File: config.mk
export PLATFORM = ihp-sg13g2
export DESIGN_NAME = uart_sdram_burst_bridge
export DESIGN_NICKNAME = d
export VERILOG_FILES = /design/src/rtl/uart_sdram_burst_bridge.sv
export SDC_FILE = /design/constraint.sdc
export NUM_CORES = 1
export LEC_CHECK = 0
export BUFFER_PORTS_ARGS = -buffer_cell sg13g2_buf_2
export CORE_ASPECT_RATIO = 0.6
export CORE_UTILIZATION = 45
export DETAILED_ROUTE_END_ITERATION = 8
export PLACE_DENSITY_LB_ADDON = 0.2
export SYNTH_ARGS = -nofsm -noshare
export SYNTH_HDL_FRONTEND = slang
export SYNTH_SLANG_ARGS = --single-unit
export TNS_END_PERCENT = 5
File: constraint.sdc
create_clock -name CLK -period 1.2 [get_ports CLK]
set_input_delay 0 -clock CLK [delete_from_list [all_inputs] [get_ports CLK]]
set_output_delay 0 -clock CLK [all_outputs]
set_load 0.01 [all_outputs]
File: src/rtl/uart_sdram_burst_bridge.sv
// rtl/uart_sdram_burst_bridge.sv - UART byte-stream command parser driving an SDRAM user port
// Handles 'R'/'W' burst frames with address auto-increment, TX read-back, 'K' write reply and inter-byte timeout.
module uart_sdram_burst_bridge #(
  parameter int BYTE_W      = 8,
  parameter int ADR_BYTES   = 3,
  parameter int DATA_BYTES  = 2,
  parameter int TIMEOUT_CYC = 1000000,
  localparam int ADR_W  = BYTE_W * ADR_BYTES,
  localparam int DATA_W = BYTE_W * DATA_BYTES
) (
  input  logic              CLK,
  input  logic              RST_N,
  input  logic [BYTE_W-1:0] rx_data,
  input  logic              rx_stb,
  output logic              rx_ack,
  output logic [BYTE_W-1:0] tx_data,
  output logic              tx_stb,
  input  logic              tx_ack,
  output logic [ADR_W-1:0]  sd_adr,
  output logic [DATA_W-1:0] sd_wdata,
  input  logic [DATA_W-1:0] sd_rdata,
  output logic              sd_stb_rd,
  output logic              sd_stb_wt,
  input  logic              sd_ack,
  output logic              busy,
  output logic              err_timeout
);

  localparam int IDX_MAX = (ADR_BYTES > DATA_BYTES) ? ADR_BYTES : DATA_BYTES;
  localparam int IW      = $clog2(IDX_MAX + 1);
  localparam int TW      = $clog2(TIMEOUT_CYC + 1);
  localparam int WCW     = BYTE_W + 1;

  localparam logic [BYTE_W-1:0] CMD_R   = BYTE_W'(8'h52);
  localparam logic [BYTE_W-1:0] CMD_W   = BYTE_W'(8'h57);
  localparam logic [BYTE_W-1:0] REPLY_K = BYTE_W'(8'h4B);
  localparam logic [TW-1:0]     T_LAST  = TW'(TIMEOUT_CYC - 1);
  localparam logic [IW-1:0]     ADR_LAST  = IW'(ADR_BYTES - 1);
  localparam logic [IW-1:0]     DATA_LAST = IW'(DATA_BYTES - 1);

  typedef enum logic [2:0] {
    S_IDLE, S_ADR, S_LEN, S_RREQ, S_RSEND, S_WDATA, S_WREQ, S_WACK
  } state_t;

  state_t            state_q, state_d;
  logic [IW-1:0]     idx_q, idx_d;
  logic [WCW-1:0]    words_q, words_d;
  logic [ADR_W-1:0]  adr_q, adr_d;
  logic [DATA_W-1:0] wdata_q, wdata_d;
  logic [DATA_W-1:0] rdata_q, rdata_d;
  logic [TW-1:0]     tout_q, tout_d;
  logic              is_wr_q, is_wr_d;
  logic              err_q, err_d;
  logic              timed_st;

  always_ff @(posedge CLK or negedge RST_N) begin
    if (!RST_N) begin
      state_q <= S_IDLE;
      idx_q   <= '0;
      words_q <= '0;
      adr_q   <= '0;
      wdata_q <= '0;
      rdata_q <= '0;
      tout_q  <= '0;
      is_wr_q <= 1'b0;
      err_q   <= 1'b0;
    end else begin
      state_q <= state_d;
      idx_q   <= idx_d;
      words_q <= words_d;
      adr_q   <= adr_d;
      wdata_q <= wdata_d;
      rdata_q <= rdata_d;
      tout_q  <= tout_d;
      is_wr_q <= is_wr_d;
      err_q   <= err_d;
    end
  end

  assign timed_st    = (state_q == S_ADR) || (state_q == S_LEN) || (state_q == S_WDATA);
  assign rx_ack      = rx_stb && (timed_st || (state_q == S_IDLE));
  assign busy        = (state_q != S_IDLE);
  assign sd_stb_rd   = (state_q == S_RREQ);
  assign sd_stb_wt   = (state_q == S_WREQ);
  assign tx_stb      = (state_q == S_RSEND) || (state_q == S_WACK);
  assign sd_adr      = adr_q;
  assign sd_wdata    = wdata_q;
  assign err_timeout = err_q;
  // The outgoing byte is always the top byte of rdata_q, which doubles as the TX shift register.
  assign tx_data     = rdata_q[DATA_W-1 -: BYTE_W];

  always_comb begin
    state_d = state_q;
    idx_d   = idx_q;
    words_d = words_q;
    adr_d   = adr_q;
    wdata_d = wdata_q;
    rdata_d = rdata_q;
    is_wr_d = is_wr_q;
    tout_d  = '0;
    err_d   = 1'b0;

    case (state_q)
      S_IDLE: begin
        if (rx_ack && (rx_data == CMD_R || rx_data == CMD_W)) begin
          is_wr_d = (rx_data == CMD_W);
          idx_d   = '0;
          state_d = S_ADR;
        end
      end
      S_ADR: begin
        if (rx_ack) begin
          adr_d = (adr_q << BYTE_W) | ADR_W'(rx_data);
          if (idx_q == ADR_LAST) begin
            idx_d   = '0;
            state_d = S_LEN;
          end else begin
            idx_d = idx_q + 1'b1;
          end
        end
      end
      S_LEN: begin
        if (rx_ack) begin
          words_d = (rx_data == '0) ? WCW'(1 << BYTE_W) : WCW'(rx_data);
          state_d = is_wr_q ? S_WDATA : S_RREQ;
        end
      end
      S_RREQ: begin
        if (sd_ack) begin
          rdata_d = sd_rdata;
          idx_d   = '0;
          state_d = S_RSEND;
        end
      end
      S_RSEND: begin
        if (tx_ack) begin
          rdata_d = rdata_q << BYTE_W;
          if (idx_q == DATA_LAST) begin
            idx_d   = '0;
            words_d = words_q - 1'b1;
            if (words_q == WCW'(1)) begin
              state_d = S_IDLE;
            end else begin
              adr_d   = adr_q + 1'b1;
              state_d = S_RREQ;
            end
          end else begin
            idx_d = idx_q + 1'b1;
          end
        end
      end
      S_WDATA: begin
        if (rx_ack) begin
          wdata_d = (wdata_q << BYTE_W) | DATA_W'(rx_data);
          if (idx_q == DATA_LAST) begin
            idx_d   = '0;
            state_d = S_WREQ;
          end else begin
            idx_d = idx_q + 1'b1;
          end
        end
      end
      S_WREQ: begin
        if (sd_ack) begin
          words_d = words_q - 1'b1;
          if (words_q == WCW'(1)) begin
            rdata_d = DATA_W'(REPLY_K) << (DATA_W - BYTE_W);
            state_d = S_WACK;
          end else begin
            adr_d   = adr_q + 1'b1;
            state_d = S_WDATA;
          end
        end
      end
      S_WACK: begin
        if (tx_ack) state_d = S_IDLE;
      end
      default: state_d = S_IDLE;
    endcase

    // A byte in the expiry cycle wins; the partial frame is dropped only on a silent cycle.
    if (timed_st && !rx_ack) begin
      if (tout_q == T_LAST) begin
        state_d = S_IDLE;
        idx_d   = '0;
        err_d   = 1'b1;
      end else begin
        tout_d = tout_q + 1'b1;
      end
    end
  end

endmodule
After elaboration in Yosys (flattened, before gate mapping)
Index checks and enable logic that the tools add are counted.
W data, S select, Z words.

operators by class
  bitwise gates (word level) = 2
  mux-type cells = 48
  add/sub/neg operators = 4
  equal/unequal tests = 20
  reductions and logical operators = 20

operator list
  kind                     count
  $mux W24                 5
  $pmux W24 S3             1
  $mux W16                 4
  $pmux W16 S3             1
  $mux W9                  5
  $mux W3                  14
  $mux W20                 2
  $pmux W9 S3              1
  $add A24 B1 Y24 const B  1
  $or A24 B8 Y24           1
  $pmux W3 S8              1
  $mux W2                  11
  $add A20 B1 Y20 const B  1
  $eq A20 B20 Y1 const B   1
  $eq A8 B7 Y1 const B     2
  $or A16 B8 Y16           1
  $reduce_and A5 Y1        3
  $eq A3 B3 Y1 const B     4
  $reduce_bool A3 Y1       4
  $pmux W2 S5              1
  $eq A9 B1 Y1 const B     1
  $sub A9 B1 Y9 const B    1
  $logic_not A8 Y1         1
  $ne A2 B1 Y1 const B     4
  other kinds (12)         23

word-level totals
  bits of input ports = 29
  output and inout bits = 54
  flip-flop bits (word level) = 92
  word-level logic and storage cells = 103

Logic depth before layout (Yosys ltp)
  depth in word-level cells = 10
  depth in mapped cells = 9
  mapped depth without buffers = 5

Worst setup path after synthesis
OpenSTA, ideal clock, no wires.

  path type = reg2reg
  start = reg adr_q[5] (netlist: sd_adr[5])
  end = reg adr_q[18] (netlist: sd_adr[18])
  data arrival time = 1105 ps
  buffers on the path = 2
  path slack = -33 ps
  period minus slack after synthesis = 1233 ps
  stages on the path, launching flop included = 8
  data required time = 1072 ps
  library setup time = 128 ps
  cell sequence = dfrbpq_1 buf_8 nand3_1 or4_1 buf_1 nor4_1 o21ai_1 a22oi_1

on the way
  longest elaborated chain between the ends = 5
  elaborated cells on any way between the ends = 6
  those cells by class = add/sub (1); mux (5)

RTL lines
  what                      line      RTL
  start: declaration        48        logic [ADR_W-1:0] adr_q, adr_d;
  start signal: assignment  71        adr_q <= adr_d;
  $add A24 B1 Y24 *         144, 170
  $mux W24 *                141, 166
  $mux W24                  138       if (idx_q == DATA_LAST) begin
  $mux W24                  136       if (tx_ack) begin
  $pmux W24 S3 *            103       case (state_q)

Every way passes the cells marked *; elsewhere a longest branch is shown, timed or not. The select of a mux whose other input is x is not followed.
A chain may end at the register's enable or synchronous reset.

Worst setup path after layout
  start = reg adr_q[0] (netlist: sd_adr[0])
  end = reg adr_q[21] (netlist: sd_adr[21])

The elaborated chain is that of the path after synthesis.

==> results.md <==
* Status: complete, but fails checks
* Violations in the final reports: fanout limit, setup timing
* Max Fclk at 798 MHz
* Per-cell via count in the routed design at 6.12
* Number of nets in the layout at 840
* Post-synthesis instance area at 9290 um^2
* Proportion of synthesized chip area in sequential cells at 48.5%
* Tap Cells at 0
* Chip Width at 220 um
* Worst hold path startpoint: tx_ack
* Total via count after detailed routing at 4973
* # setup viols final at 9
* Placeable core region at 20300 um^2
* Most area-consuming cells after synthesis: sg13g2_dfrbpq_1 (49%), sg13g2_o21ai_1 (8.4%), sg13g2_nand2_1 (4.8%)
* Syn_area_per_cell at 15.7 um^2
* Post-Place Cells at 758
* Share of the clock period used by the worst path at 104%
* Cell count after synthesis at 593
* Final weighted congestion in routability-driven placement at 0.528
* Synth unique cells at 32
* Unrepaired setup endpoints after global routing: true
* First-pass iteration count of the detailed router at 4
* Setup crit start kind: flip-flop
* N_diodes at 0
* Standard cell with the maximum stage delay on the critical path: sg13g2_dfrbpq_1
* Slew at the pin closest to its max-slew limit at 255 ps
* Post-layout utilization of the core at 60.4%
* Total leakage power at 0.591 uW
* Vias in the first global route at 5279
* Floorplan row count at 29
* Total wirelength of the detailed-routed design at 21.2 mm
* Overflow after GRT at 0
* # H-tree levels at 4
* Library cell occupying the most area in the post-synthesis netlist: sg13g2_dfrbpq_1
* Maximum count of clock buffers along a single path at 2
* Detail-routed net length per standard cell at 26.0 um
* Most frequent standard cell in the layout excluding fill and tap cells: sg13g2_buf_2
* Pins over their fanout limit at 1
* Sum Neg Setup Slack at -237 ps
* Maximum number of pins on one net before global-route repair at 17
* Count of final hold-check violations at 0
* Clock Pin Slew Worst Setup and Hold Paths at 30 ps
* Total routing usage reported by global routing at 8.86%
* Yosys Warn Count at 1
* Type of the worst setup path: reg2reg
* Post-route worst setup slack at -52.8 ps
* Post-route antenna net violation count at 0
* Count of maximum capacitance violations at 0
* Data required time at the worst endpoint at 1370 ps
* Number of synthesized register bits at 92
* Buffers & Inverters on Critical Path at 3
* Num Clock Sinks at 92
* Initial Utilization at 45.9%
* DRC errors left at 0
* Relative slew slack at 89.8%
* Layout overhead on the synthesized area at 31.7%
* Commonest non-fill, non-tap cells in the layout: sg13g2_buf_2 (111), sg13g2_buf_1 (99), sg13g2_dfrbpq_1 (88)
* Die Outline Area at 32300 um^2
* Peak supply drop at 0.0148 V
* Top-area cell type share of the netlist area at 48.5%
* Number of DRC markers after the initial detailed-route iteration at 332
* Critical path's top delay family: buffers and inverters
* Crit path max fanout at 5
* Maximum cell stage delay along the critical path at 180 ps
* Share of final-layout standard cells stronger than drive strength 1 at 22.1%
* Floorplan die height at 146 um
* Critical path startpoint: sd_adr[0]$_DFFE_PN0P_
* Boundary pin count at 83
* Number of buffers created by CTS at 17
* Global-route wire length before repair at 33.5 mm
* Category of the worst setup path capture point: flip-flop
* Detailed-placement wirelength estimate at 16.5 mm
* Skew-Pair Late Insertion Delay at 300 ps
* Cell Count, Final, Fillers Out at 813
* Hold Path Class: in2reg
* Port Buf Inserts at 82
* Worst setup slack after placement at -88.9 ps
* Final clock skew at 4.36 ps
* Total nets after synthesis at 622
* Max-slew violation total from the final report at 0
* Top_reg_cell synth: sg13g2_dfrbpq_1
* CP arrival at 1420 ps
* Startpoint of the worst register-to-register path: sd_adr[0]$_DFFE_PN0P_
* Cell Chain, Critical Path: nand4_1 -> buf_4 -> nor4_2 -> buf_2 -> nand4_1 -> buf_4 -> o21ai_1 -> a22oi_1
* Cell at the root of the clock tree: sg13g2_buf_8
* Final critical delay including setup and external delays at 1250 ps
* Number of antenna violations at the first check in global routing at 0
* TritonCTS clock tree: done
* Power density over cell area at 966 nW/um^2
## final timing paths
check	endpoint	slack [ps]	cells after the start
setup reg to reg	sd_adr[21]$_DFFE_PN0P_	-50	8
max in group asynchronous	sd_adr[13]$_DFFE_PN0P_	450	4
hold / removal	idx_q[0]$_DFF_PN0_	50	4
setup / recovery	sd_adr[21]$_DFFE_PN0P_	-50	8
hold reg to reg	rdata_q[2]$_DFFE_PN0P_	290	2
min in group asynchronous	tout_q[13]$_DFF_PN0_	290	2
## flip-flops by register name, indices dropped and copies added (netlist names)
signal,flops
tout_q,20
sd_adr,24
sd_wdata,16
err_timeout,1
state_q,3
rdata_q,16
words_q,9
idx_q,2
is_wr_q,1
## metal layers
| layer | up-vias | wire [um] | share of wire [%] | track usage, % |
|---|---|---|---|---|
| Metal5 | - | 0 | 0 | 0 |
| Metal2 | 2320 | 9850 | 47 | 19.1 |
| Metal3 | 82 | 11000 | 52 | 16.5 |
| Metal1 | 2571 | - | - | - |
| Metal4 | 0 | 324 | 1.5 | 0 |
## through the flow
stage | power (uW) | hold slack, ps | instance area, um^2
after CTS | 11700 | 40.4 | 12000
final | 11800 | 52.1 | 12200
after global placement | 8560 | 173 | 10700
after global routing | 12400 | 52.4 | 12200
after floorplan | 7290 | 97.0 | 9290
after detailed placement | 8620 | 176 | 10700
## worst register-to-register path, stage by stage, from the launching register on
cell	delay, ps
sg13g2_dfrbpq_1	180
sg13g2_nand4_1	150
sg13g2_buf_4	120
sg13g2_nor4_2	80
sg13g2_buf_2	130
sg13g2_nand4_1	130
sg13g2_buf_4	120
sg13g2_o21ai_1	100
sg13g2_a22oi_1	90
## synthesized netlist by cell type, types with 2 or more instances
library cell	count
sg13g2_nor2b_1	4
sg13g2_a22oi_1	24
sg13g2_nand2_1	62
sg13g2_a221oi_1	5
sg13g2_a21oi_1	36
sg13g2_nand4_1	13
sg13g2_nor3_1	8
sg13g2_nor2b_2	3
sg13g2_buf_8	2
sg13g2_nand3_1	23
sg13g2_mux2_1	19
sg13g2_or3_1	2
sg13g2_and4_1	2
sg13g2_nand2b_1	15
sg13g2_buf_4	4
sg13g2_xor2_1	5
sg13g2_inv_1	24
sg13g2_nor2_1	45
sg13g2_dfrbpq_1	92
sg13g2_nor4_1	12
sg13g2_and3_1	8
sg13g2_or4_1	4
sg13g2_o21ai_1	86
sg13g2_buf_2	15
sg13g2_and2_1	16
sg13g2_xnor2_1	15
sg13g2_a21o_1	8
sg13g2_buf_1	36
sg13g2_nand3b_1	2
## layout make-up
cell class / instances / area (um^2)
Inverter: 24 / 131
Clock inverter: 4 / 21.8
Timing Repair Buffer: 256 / 2520
Fill cell: 1056 / 8020
Sequential cell: 92 / 4510
Clock buffer: 17 / 749
Multi-Input combinational cell: 420 / 4300
## report_power, final
group / switching [uW] / total (uW) / internal (uW)
logic: 1860 / 3250 / 1390
clock network: 927 / 2930 / 2000
registers: 392 / 5640 / 5250
total: 3180 / 11800 / 8640
## cells by family (layout without fill, tap and decap cells)
logic type | Yosys count | after routing | synth area share, %
flip-flops | 92 | 92 | 48.5
multiplexers | 19 | 19 | 3.71
AND/OR/NAND/NOR | 222 | 222 | 21.2
XOR/XNOR | 20 | 20 | 3.13
AO/OA/AOI/OAI | 159 | 159 | 16.6
buffers and inverters | 81 | 301 | 6.82
## what timing repair did
item	CTS	global route
hold buffers	26	0
setup buffers	3	5
pin swaps	11	21
cloned	0	0
endpoints found under the hold margin	32	0
gates resized for setup	12	40
endpoints found under the setup margin	43	85
(Power assumes the default switching activity.)
